File: src/rtl/uart_baud_tick_gen_pkg.sv
// uart_baud_tick_gen_pkg: shared widths, oversample ratio and standard-baud divisors for a 50 MHz clock
package uart_baud_tick_gen_pkg;
  localparam int INT_W_DEF = 16;
  localparam int FRAC_W_DEF = 4;
  localparam int OVERSAMPLE_DEF = 16;
  localparam int MIN_DIV = 2;
  localparam int unsigned DIV_INT_115200 = 27;
  localparam int unsigned DIV_FRAC_115200 = 2;
  localparam int unsigned DIV_INT_9600 = 325;
  localparam int unsigned DIV_FRAC_9600 = 8;
endpackage

File: src/rtl/uart_baud_tick_gen_frac_prescaler.sv
// uart_baud_tick_gen_frac_prescaler: fractional-N prescaler emitting the oversample tick and staging divisor reloads
module uart_baud_tick_gen_frac_prescaler
  import uart_baud_tick_gen_pkg::*;
#(
  parameter int INT_W = INT_W_DEF,
  parameter int FRAC_W = FRAC_W_DEF,
  parameter int unsigned DEFAULT_INT = DIV_INT_115200,
  parameter int unsigned DEFAULT_FRAC = DIV_FRAC_115200
) (
  input  logic              clk,
  input  logic              rst,
  input  logic              en,
  input  logic              bit_end,
  input  logic [INT_W-1:0]  div_int,
  input  logic [FRAC_W-1:0] div_frac,
  input  logic              div_load,
  output logic              div_pending,
  output logic              rx_tick
);
  logic [INT_W-1:0] act_int, pend_int, new_int;
  logic [FRAC_W-1:0] act_frac, pend_frac, acc;
  logic [INT_W:0] pre_cnt, last_cnt;
  logic [FRAC_W:0] acc_sum;
  logic carry, wrap, apply;
  always_comb begin
    new_int = div_int < INT_W'(MIN_DIV) ? INT_W'(MIN_DIV) : div_int;
    last_cnt = {1'b0, act_int} - {{INT_W{1'b0}}, ~carry};
    wrap = en && pre_cnt == last_cnt;
    acc_sum = {1'b0, acc} + {1'b0, act_frac};
    apply = (div_load || div_pending) && (bit_end || !en);
  end
  // a load arriving on the boundary wins over the staged value
  always_ff @(posedge clk) begin
    if (rst) begin
      pre_cnt <= '0;
      acc <= '0;
      carry <= 1'b0;
      rx_tick <= 1'b0;
      div_pending <= 1'b0;
      act_int <= INT_W'(DEFAULT_INT);
      act_frac <= FRAC_W'(DEFAULT_FRAC);
      pend_int <= '0;
      pend_frac <= '0;
    end else begin
      rx_tick <= wrap;
      pre_cnt <= (!en || wrap) ? '0 : pre_cnt + (INT_W+1)'(1);
      if (!en) {carry, acc} <= '0;
      else if (wrap) {carry, acc} <= acc_sum;
      else if (apply) acc <= '0;
      if (apply) begin
        act_int <= div_load ? new_int : pend_int;
        act_frac <= div_load ? div_frac : pend_frac;
      end
      if (div_load) begin
        pend_int <= new_int;
        pend_frac <= div_frac;
      end
      div_pending <= (div_pending || div_load) && !apply;
    end
  end
endmodule

File: src/rtl/uart_baud_tick_gen.sv
// uart_baud_tick_gen: fractional UART baud generator with oversample tick, bit tick and square-wave baud clock
module uart_baud_tick_gen
  import uart_baud_tick_gen_pkg::*;
#(
  parameter int INT_W = INT_W_DEF,
  parameter int FRAC_W = FRAC_W_DEF,
  parameter int OVERSAMPLE = OVERSAMPLE_DEF,
  parameter int unsigned DEFAULT_INT = DIV_INT_115200,
  parameter int unsigned DEFAULT_FRAC = DIV_FRAC_115200
) (
  input  logic              Clock_In,
  input  logic              Reset,
  input  logic              Enable,
  input  logic [INT_W-1:0]  Div_Int,
  input  logic [FRAC_W-1:0] Div_Frac,
  input  logic              Div_Load,
  output logic              Div_Pending,
  output logic              Rx_Tick,
  output logic              Tx_Tick,
  output logic              Baud_Clk
);
  localparam int OS_W = $clog2(OVERSAMPLE);
  logic [OS_W-1:0] os_cnt;
  uart_baud_tick_gen_frac_prescaler #(
    .INT_W(INT_W),
    .FRAC_W(FRAC_W),
    .DEFAULT_INT(DEFAULT_INT),
    .DEFAULT_FRAC(DEFAULT_FRAC)
  ) u_pre (
    .clk(Clock_In),
    .rst(Reset),
    .en(Enable),
    .bit_end(Tx_Tick),
    .div_int(Div_Int),
    .div_frac(Div_Frac),
    .div_load(Div_Load),
    .div_pending(Div_Pending),
    .rx_tick(Rx_Tick)
  );
  always_ff @(posedge Clock_In) begin
    if (Reset || !Enable) os_cnt <= '0;
    else if (Rx_Tick) os_cnt <= os_cnt == OS_W'(OVERSAMPLE - 1) ? '0 : os_cnt + OS_W'(1);
  end
  // Baud_Clk rises halfway through the bit so a sampler can use its edge mid-bit
  always_comb begin
    Tx_Tick = Rx_Tick && os_cnt == OS_W'(OVERSAMPLE - 1);
    Baud_Clk = os_cnt >= OS_W'(OVERSAMPLE / 2);
  end
endmodule

File: config.mk
export PLATFORM = ihp-sg13g2
export DESIGN_NAME = uart_baud_tick_gen
export DESIGN_NICKNAME = d
export VERILOG_FILES = /design/src/rtl/uart_baud_tick_gen_pkg.sv /design/src/rtl/uart_baud_tick_gen_frac_prescaler.sv /design/src/rtl/uart_baud_tick_gen.sv
export SDC_FILE = /design/constraint.sdc
export NUM_CORES = 1
export LEC_CHECK = 0
export BUFFER_PORTS_ARGS = -buffer_cell sg13g2_buf_1
export CORE_MARGIN = 20
export CORE_UTILIZATION = 31
export CTS_BUF_LIST = sg13g2_buf_16
export DETAILED_ROUTE_END_ITERATION = 10
export PLACE_DENSITY = 0.45
export SETUP_SLACK_MARGIN = 0.15
export SYNTH_ARGS = -nofsm -noshare
export SYNTH_HDL_FRONTEND = slang
export SYNTH_SLANG_ARGS = --single-unit
File: constraint.sdc
create_clock -name Clock_In -period 1.9 [get_ports Clock_In]
set_input_delay 0.19 -clock Clock_In [delete_from_list [all_inputs] [get_ports Clock_In]]
set_output_delay 0.19 -clock Clock_In [all_outputs]
set_load 0.005 [all_outputs]
==> results of run 1 <==
[through the flow]
stage / area (um2) / instances / setup slack (ns) / utilization
4_1_cts: 8400 / 529 / 0.187 / 0.378
5_1_grt: 8460 / 532 / 0.145 / 0.381
3_3_place_gp: 7560 / 500 / 0.235 / 0.340
3_5_place_dp: 7560 / 500 / 0.185 / 0.340
6_report: 8460 / 532 / 0.242 / 0.381
2_1_floorplan: 7540 / 476 / 0.279 / -
[registers in the layout, indices dropped and copies added, names as in the netlist]
register,cells
u_pre.div_pending,1
u_pre.rx_tick,1
u_pre.pend_frac,4
u_pre.pend_int,16
os_cnt,4
u_pre.pre_cnt,17
u_pre.act_int,16
u_pre.acc,4
u_pre.act_frac,4
u_pre.carry,1
[power by group through the flow]
stage | logic (mW) | registers (mW) | clock network (mW)
CTS | 0.230 | 2.02 | 1.87
finish | 0.229 | 2.02 | 1.82
global placement | 0.229 | 2.04 | 0
global route | 0.261 | 2.03 | 1.92
detailed placement | 0.228 | 2.04 | 0
floorplan | 0.180 | 2.03 | 0
[final cells by class]
| class | instances | area, um2 | area share |
|---|---|---|---|
| sequential | 68 | 3330 | 0.394 |
| multi-input combinational | 299 | 3270 | 0.387 |
| clock buffer | 17 | 771 | 0.0912 |
| tie | 68 | 494 | 0.0584 |
| timing repair buffer | 58 | 466 | 0.0552 |
| clock inverter | 12 | 65.3 | 0.00773 |
| inverter | 10 | 54.4 | 0.00644 |
[cells in the final DEF, fill, tap and decap left out, types with 7 or more instances in the layout]
master	n
buf_1	50
nand2b_1	7
a21oi_1	7
nor3_2	11
buf_16	17
tiehi	68
nand4_1	11
xor2_1	17
a21o_1	7
nor2_1	54
xnor2_1	22
dfrbpq_1	67
nand2_1	19
nor2b_1	29
inv_1	22
nor4_1	8
nor3_1	29
nand3_1	19
mux2_1	26
[logic make-up (layout without fill, tap and decap cells)]
family	Yosys count	count (layout)	synth area share
other	1	68	0.00103
flip-flops	68	68	0.472
buffers and inverters	41	97	0.0640
AO/OA/AOI/OAI	22	22	0.0337
multiplexers	26	26	0.0668
XOR/XNOR	39	39	0.0802
AND/OR/NAND/NOR	212	212	0.282
[worst paths after layout]
path,endpoint,slack [ns],from
max,u_pre.acc[1],0.24,u_pre.carry
max reg2reg,u_pre.acc[1],0.24,u_pre.carry
min,u_pre.pend_frac[1],0.18,Reset
min reg2reg,u_pre.act_frac[2],0.31,u_pre.act_frac[2]
[routing by layer]
metal	wire length, um	track usage
Metal5	0	0
Metal4	80	0
Metal2	6020	0.106
Metal3	5430	0.0787
[repair_timing]
| action | in CTS | in global routing |
|---|---|---|
| hold buffers | 0 | 0 |
| setup buffers | 0 | 3 |
| setup endpoints to repair | 0 | 15 |
| resized for setup | 0 | 9 |
==> results.yml, run 1 <==
clock_tree:
  path_clk_slew_ns: 0.02
  cts_tree: "built"
  htreeDepth: 4
  ctsLongestPathBuffers: 2
  clkLatencyLatePin_ns: 0.21
  cts_buffers: 17
  cts.sinks: 68
  root_buffer: "buf_16"
global_route:
  grt_pass1_wl_um: 18700
  grt_pass1_vias: 3062
  grt_overflow: 0
  grtUsageTotal: 0.0455
  antenna_found_initial: 0
  grt_max_degree: 17
drt:
  drt_wl_total_um: 11500
  drtIter0Drc: 146
  dr.pass1.iters: 4
  antenna_left: 0
  vias: 2829
  route.detailed.drc: 0
  via_per_inst: 5.32
  wl_per_cell_um: 21.7
synthesis:
  synth_flop_cell: "dfrbpq_1"
  ys_types: 34
  synth_most_common_cell: "dfrbpq_1"
  synth.area.top_cells: "dfrbpq_1 (47%), mux2_1 (6.7%), nor2_1 (5.6%)"
  synth_common_cells: "dfrbpq_1 (68), nor2_1 (54), nor2b_1 (29), nor3_1 (29), mux2_1 (26)"
  syn_area_per_cell_um2: 17.3
  syn_inst: 409
  yosysWarnings: 1
  yosysSeqAreaShare: 0.472
  synth_area_leader_cell: "dfrbpq_1"
  synth_top_area_frac: 0.472
  synth_seq_cells: 68
  syn-cell-area_um2: 7060
power_and_ir_drop:
  power_frac_comb: 0.056
  power_frac_clock: 0.448
  intPower_mw: 3.41
  p_leak_nw: 894
  p_sw_mw: 0.666
  vdd_drop_max_uv: 6720
  swShare: 0.163
  seq_power_share: 0.496
  power.density_nw_per_um2: 482
  power.total_mw: 4.08
finish:
  final_layout_size_suffix_gt1_frac: 0.0789
  area_growth_pct: 19.8
  n_antenna_cell: 0
  nFillCells: 1439
  nNetsFinal: 546
worst_hold_path:
  holdCritPathClass: "in -> reg"
  min_path_cells: 2
sta:
  skew_ns: 0.00544
  tns_ns: 0
  drv_slew: 0
  setup_viol: 0
  timing.slew.headroom: 0.855
  finalCriticalPeriod_ns: 1.66
  period_share: 0.873
  holdWs_ns: 0.182
  tightest_slew_ns: 0.363
  drv_fanout: 1
  rsz0062_at_grt: "true"
  fmax_mhz: 603
  hold_viol_final: 0
placed_design:
  io_buffers: 27
  place_hpwl_um: 9080
  gp_routability_congestion: 0.502
outcome:
  outcome: "finished, violations left"
  failed_checks: "fanout limit"
die:
  rows: 39
  die-area_um2: 36400
  core_region_area_um2: 22200
  io_pins: 28
  fp.dieW_um: 191
  floorplan.tapcells: 0
  start_util: 0.318
  die_h_um: 191
worst_setup_path:
  crit_chain: "nor4_2 -> and3_2 -> mux2_1 -> or4_1 -> nor3_2 -> buf_8 -> buf_4 -> a21o_1 -> nand3_1"
  cp_slowest_cell: "or4_1"
  critical-path-top-delay-family: "simple AND/OR/NAND/NOR gates"
  reg2regPathDepth: 9
  critPathArrivalTime_ns: 1.75
  critPathLaunchType: "register"
  cp_max_fo: 8
  crit_type: "reg -> reg"
  path_buf_inv: 2
  required_ns: 1.99
  crit_cells: 9
  max_stage_delay_ns: 0.22
  cp-end-kind: "register"
job:
  maxCapViolCount: 0
(Power assumes the default switching activity.)
==> inputs of run 2 (changes only) <==
==> constraint.sdc (replaced) <==
create_clock -name Clock_In -period 1.9 [get_ports Clock_In]
set_input_delay 0.38 -clock Clock_In [delete_from_list [all_inputs] [get_ports Clock_In]]
set_output_delay 0.38 -clock Clock_In [all_outputs]
set_load 0.005 [all_outputs]
==> results.yml, run 2 (synthesis gave the netlist of run 1 again) <==
outcome:
  outcome: "finished, violations left"
  failed_checks: "fanout limit"
worst_hold_path:
  holdCritPathClass: "reg -> reg"
finish:
  nFillCells: 1416
  final_cell_mix: "tiehi (68), dfrbpq_1 (62), nor2_1 (54)"
  largest_register_ffs: 17
  top_regs: "u_pre.pre_cnt (17), u_pre.act_int (16), u_pre.pend_int (16)"
  nNetsFinal: 546
  mostFrequentLayoutCell: "tiehi"
  final_layout_size_suffix_gt1_frac: 0.0940
  stdcell_area_um2: 8490
  area_growth_pct: 20.3
  n_antenna_cell: 0
  layout.cells.non_filler: 532
  regMostFlops: "u_pre.pre_cnt"
drt:
  wl_metal4_um: 101
  vias: 2828
  via_per_inst: 5.32
  drtIter0Drc: 111
  routedLengthmetal2_um: 6050
  antenna_left: 0
  wl_per_cell_um: 21.9
  wl_metal3_um: 5510
  drt_wl_total_um: 11700
  dr.pass1.iters: 4
  route.detailed.drc: 0
power_and_ir_drop:
  vdd_drop_max_uv: 4510
  seq_power_share: 0.495
  swShare: 0.166
  power_frac_clock: 0.449
  p_leak_nw: 897
  power_frac_comb: 0.057
  power.density_nw_per_um2: 482
  intPower_mw: 3.41
  p_sw_mw: 0.681
global_route:
  grt_pass1_wl_um: 18900
  grt_max_degree: 17
  antenna_found_initial: 0
  grt_overflow: 0
  grtUsageTotal: 0.0460
  grt_pass1_vias: 3097
die:
  die-area_um2: 36400
  floorplan.tapcells: 0
  rows: 39
  io_pins: 28
  fp.dieW_um: 191
  start_util: 0.318
  die_h_um: 191
  core_region_area_um2: 22200
clock_tree:
  cts.sinks: 68
  htreeDepth: 4
  ctsLongestPathBuffers: 2
  cts_hold_buf: 0
  path_clk_slew_ns: 0.02
  root_buffer: "buf_16"
  clkLatencyLatePin_ns: 0.21
  cts_buffers: 17
  cts_tree: "built"
placed_design:
  pre_cts_slack_ns: 0.187
  place_hpwl_um: 9220
  io_buffers: 27
  gp_routability_congestion: 0.497
  post-place-cells: 499
  place_area_um2: 7580
sta:
  drv_fanout: 1
  tns_ns: 0
  fmax_mhz: 606
  setup_viol: 0
  timing.slew.headroom: 0.856
  setup_ws_ns: 0.250
  tightest_slew_ns: 0.361
  drv_slew: 0
  rsz0062_at_grt: "false"
  hold_viol_final: 0
  period_share: 0.869
  skew_ns: 0.00679
  finalCriticalPeriod_ns: 1.65
worst_setup_path:
  cp-end-kind: "register"
  required_ns: 1.99
  max_stage_delay_ns: 0.22
  crit_type: "reg -> reg"
  critPathArrivalTime_ns: 1.74
  crit_chain: "nor4_2 -> and3_2 -> mux2_1 -> or4_1 -> nor3_2 -> buf_8 -> buf_4 -> nand4_1 -> nand3_1"
  path_buf_inv: 2
  cp_slowest_cell: "or4_1"
  cp_max_fo: 8
  critPathLaunchType: "register"
  critical-path-top-delay-family: "simple AND/OR/NAND/NOR gates"
job:
  maxCapViolCount: 0
## run 2: cell types whose count changed in the layout (fill, tap and decap cells not counted)
cell and change:
dfrbpq_2 +5, nor4_2 +1, buf_8 +1, and4_1 -2, nor4_1 -1, buf_2 -1, dfrbpq_1 -5, and4_2 +2
## run 2: metrics by stage
stage | hold slack (ns) | util | total power [mW]
finish | 0.309 | 0.382 | 4.09
global route | 0.328 | 0.382 | 4.23
CTS | 0.310 | 0.379 | 4.13
detailed placement | 0.303 | 0.341 | 2.27
global placement | 0.312 | 0.341 | 2.27
floorplan | 0.290 | - | 2.21
## run 2: power groups by stage
| stage | registers (mW) | logic, mW | clock network (mW) |
|---|---|---|---|
| 2_1_floorplan | 2.03 | 0.180 | 0 |
| 3_3_place_gp | 2.04 | 0.231 | 0 |
| 3_5_place_dp | 2.04 | 0.232 | 0 |
| 4_1_cts | 2.02 | 0.232 | 1.88 |
| 5_1_grt | 2.03 | 0.261 | 1.94 |
| 6_report | 2.02 | 0.232 | 1.84 |
## run 2: worst min-delay path, delay by kind of cell (launching register included)
kind | cells | cell delay [ns]
and+or+nand+nor | 2 | 0.10
DFF | 1 | 0.17
## run 2: worst paths after layout
kind | startpoint | to | slack (ns) | cells after the start
worst min-delay path | u_pre.act_frac[2] | u_pre.act_frac[2] | 0.31 | 2
worst max-delay path | u_pre.carry | u_pre.acc[0] | 0.25 | 9
worst max register to register | u_pre.carry | u_pre.acc[0] | 0.25 | 9
worst min register to register | u_pre.act_frac[2] | u_pre.act_frac[2] | 0.31 | 2
## run 2: repair_timing
item / in CTS / in global routing
setup buffers: 0 / 4
endpoints found under the hold margin: 0 / 0
setup endpoints to repair: 0 / 15
gates resized for setup: 0 / 14
## run 2: metal layers
metal,global-route usage,part of all wire
Metal5,0,0
Metal4,0,0.0087
Metal3,0.0799,0.47
Metal2,0.107,0.52
## run 2: layout make-up
cell class              count  area, um2  area share
inverters                  10       54.4     0.00641
clock buffers              17        771      0.0908
multi-input cells         299       3290       0.387
flip-flops and latches     68       3340       0.394
repair buffers             58        481      0.0566
clock inverters            12       65.3     0.00769
tie cells                  68        494      0.0581
==> inputs of run 3 (changes only) <==
Settings changed: GPL_ROUTABILITY_DRIVEN from default to 0, REMOVE_ABC_BUFFERS from default to 1.
==> results.yml, run 3 (synthesis gave the netlist of run 1 again) <==
placed_design:
  place_area_um2: 7590
  io_buffers: 27
  place_hpwl_um: 9000
clock_tree:
  cts.sinks: 68
  root_buffer: "buf_16"
  cts_buffers: 17
  path_clk_slew_ns: 0.02
  htreeDepth: 4
  cts_hold_buf: 0
  ctsLongestPathBuffers: 2
  clkLatencyLatePin_ns: 0.21
  cts_tree: "built"
drt:
  route.detailed.drc: 0
  wl_metal4_um: 101
  antenna_left: 0
  wl_metal3_um: 5500
  wl_per_cell_um: 21.7
  routedLengthmetal2_um: 5980
  vias: 2885
  dr.pass1.iters: 4
  via_per_inst: 5.38
  drtIter0Drc: 182
  drt_wl_total_um: 11600
sta:
  finalCriticalPeriod_ns: 1.66
  skew_ns: 0.00481
  timing.slew.headroom: 0.853
  fmax_mhz: 601
  hold_viol_final: 0
  setup_viol: 0
  rsz0062_at_grt: "false"
  tightest_slew_ns: 0.369
  drv_fanout: 1
  period_share: 0.875
  drv_slew: 0
  tns_ns: 0
worst_setup_path:
  cp_max_fo: 8
  crit_type: "reg -> reg"
  cp-end-kind: "register"
  critPathArrivalTime_ns: 1.75
  critPathLaunchType: "register"
  required_ns: 1.99
power_and_ir_drop:
  vdd_drop_max_uv: 4690
  power.total_mw: 4.10
  p_leak_nw: 899
  power.density_nw_per_um2: 482
die:
  rows: 39
  core_region_area_um2: 22200
  start_util: 0.318
  die-area_um2: 36400
  io_pins: 28
  floorplan.tapcells: 0
  die_h_um: 191
  fp.dieW_um: 191
global_route:
  grt_max_degree: 17
  antenna_found_initial: 0
  grt_overflow: 0
  grt_pass1_vias: 3019
  grtUsageTotal: 0.0453
  grt_pass1_wl_um: 18500
finish:
  stdcell_area_um2: 8500
  nFillCells: 1403
  mostFrequentLayoutCell: "tiehi"
  regMostFlops: "u_pre.pre_cnt"
  area_growth_pct: 20.4
  largest_register_ffs: 17
  nNetsFinal: 550
  multi_input_area_um2: 3280
  final_cell_mix: "tiehi (68), dfrbpq_1 (67), buf_1 (56)"
  regArea_um2: 3330
  n_antenna_cell: 0
  final_layout_size_suffix_gt1_frac: 0.0802
  top_regs: "u_pre.pre_cnt (17), u_pre.act_int (16), u_pre.pend_int (16)"
outcome:
  failed_checks: "fanout limit"
  outcome: "finished, violations left"
worst_hold_path:
  holdCritPathClass: "reg -> reg"
job:
  maxCapViolCount: 0
-- run 3: cell count changes in the layout (fill, tap and decap cells not counted), sizes merged --
cell,delta
buf,+4
-- run 3: worst paths after layout --
check | from | depth (start not counted) | to | slack, ns
worst min-delay path | u_pre.act_frac[2] | 2 | u_pre.act_frac[2] | 0.32
worst max register to register | u_pre.carry | 9 | u_pre.acc[1] | 0.24
worst min register to register | u_pre.act_frac[2] | 2 | u_pre.act_frac[2] | 0.32
worst max-delay path | u_pre.carry | 9 | u_pre.acc[1] | 0.24
-- run 3: where the power goes --
| group | switching [mW] | internal, mW |
|---|---|---|
| clock network | 0.535 | 1.31 |
| logic | 0.125 | 0.111 |
| registers | 0.0262 | 2.00 |
| total | 0.685 | 3.41 |
-- run 3: area by class of cell --
type / count / area share
inverter: 10 / 0.00641
clock buffer: 17 / 0.0908
timing repair buffer: 62 / 0.0583
tie: 68 / 0.0581
multi-input combinational: 299 / 0.387
clock inverter: 12 / 0.00769
sequential: 68 / 0.392
-- run 3: worst max-delay path, stage by stage, from the launching register on --
cell      delay (ns)
dfrbpq_2        0.21
nor4_2          0.20
and3_2          0.20
mux2_1          0.18
or4_1           0.22
nor3_2          0.09
buf_2           0.12
buf_2           0.12
a21o_1          0.12
nand3_1         0.07
-- run 3: stage by stage --
step | std cells | setup WS [ns] | hold WS, ns | util
finish | 536 | 0.237 | 0.316 | 0.382
global route | 536 | 0.154 | 0.344 | 0.382
CTS | 529 | 0.163 | 0.328 | 0.379
detailed placement | 500 | 0.159 | 0.321 | 0.341
global placement | 500 | 0.223 | 0.317 | 0.341
floorplan | 445 | 0.0608 | 0.289 | -
-- run 3: metal layers --
| layer | part of all wire | vias up | GRT usage |
|---|---|---|---|
| Metal1 | - | 1621 | - |
| Metal2 | 0.51 | 1232 | 0.107 |
| Metal3 | 0.47 | 28 | 0.0779 |
| Metal4 | 0.0087 | 4 | 0 |
| Metal5 | 0.0039 | - | 0 |
-- run 3: repair_timing --
action	4_1_cts	5_1_grt
setup buffers	0	7
gates resized for setup	0	8
setup endpoints to repair	0	18
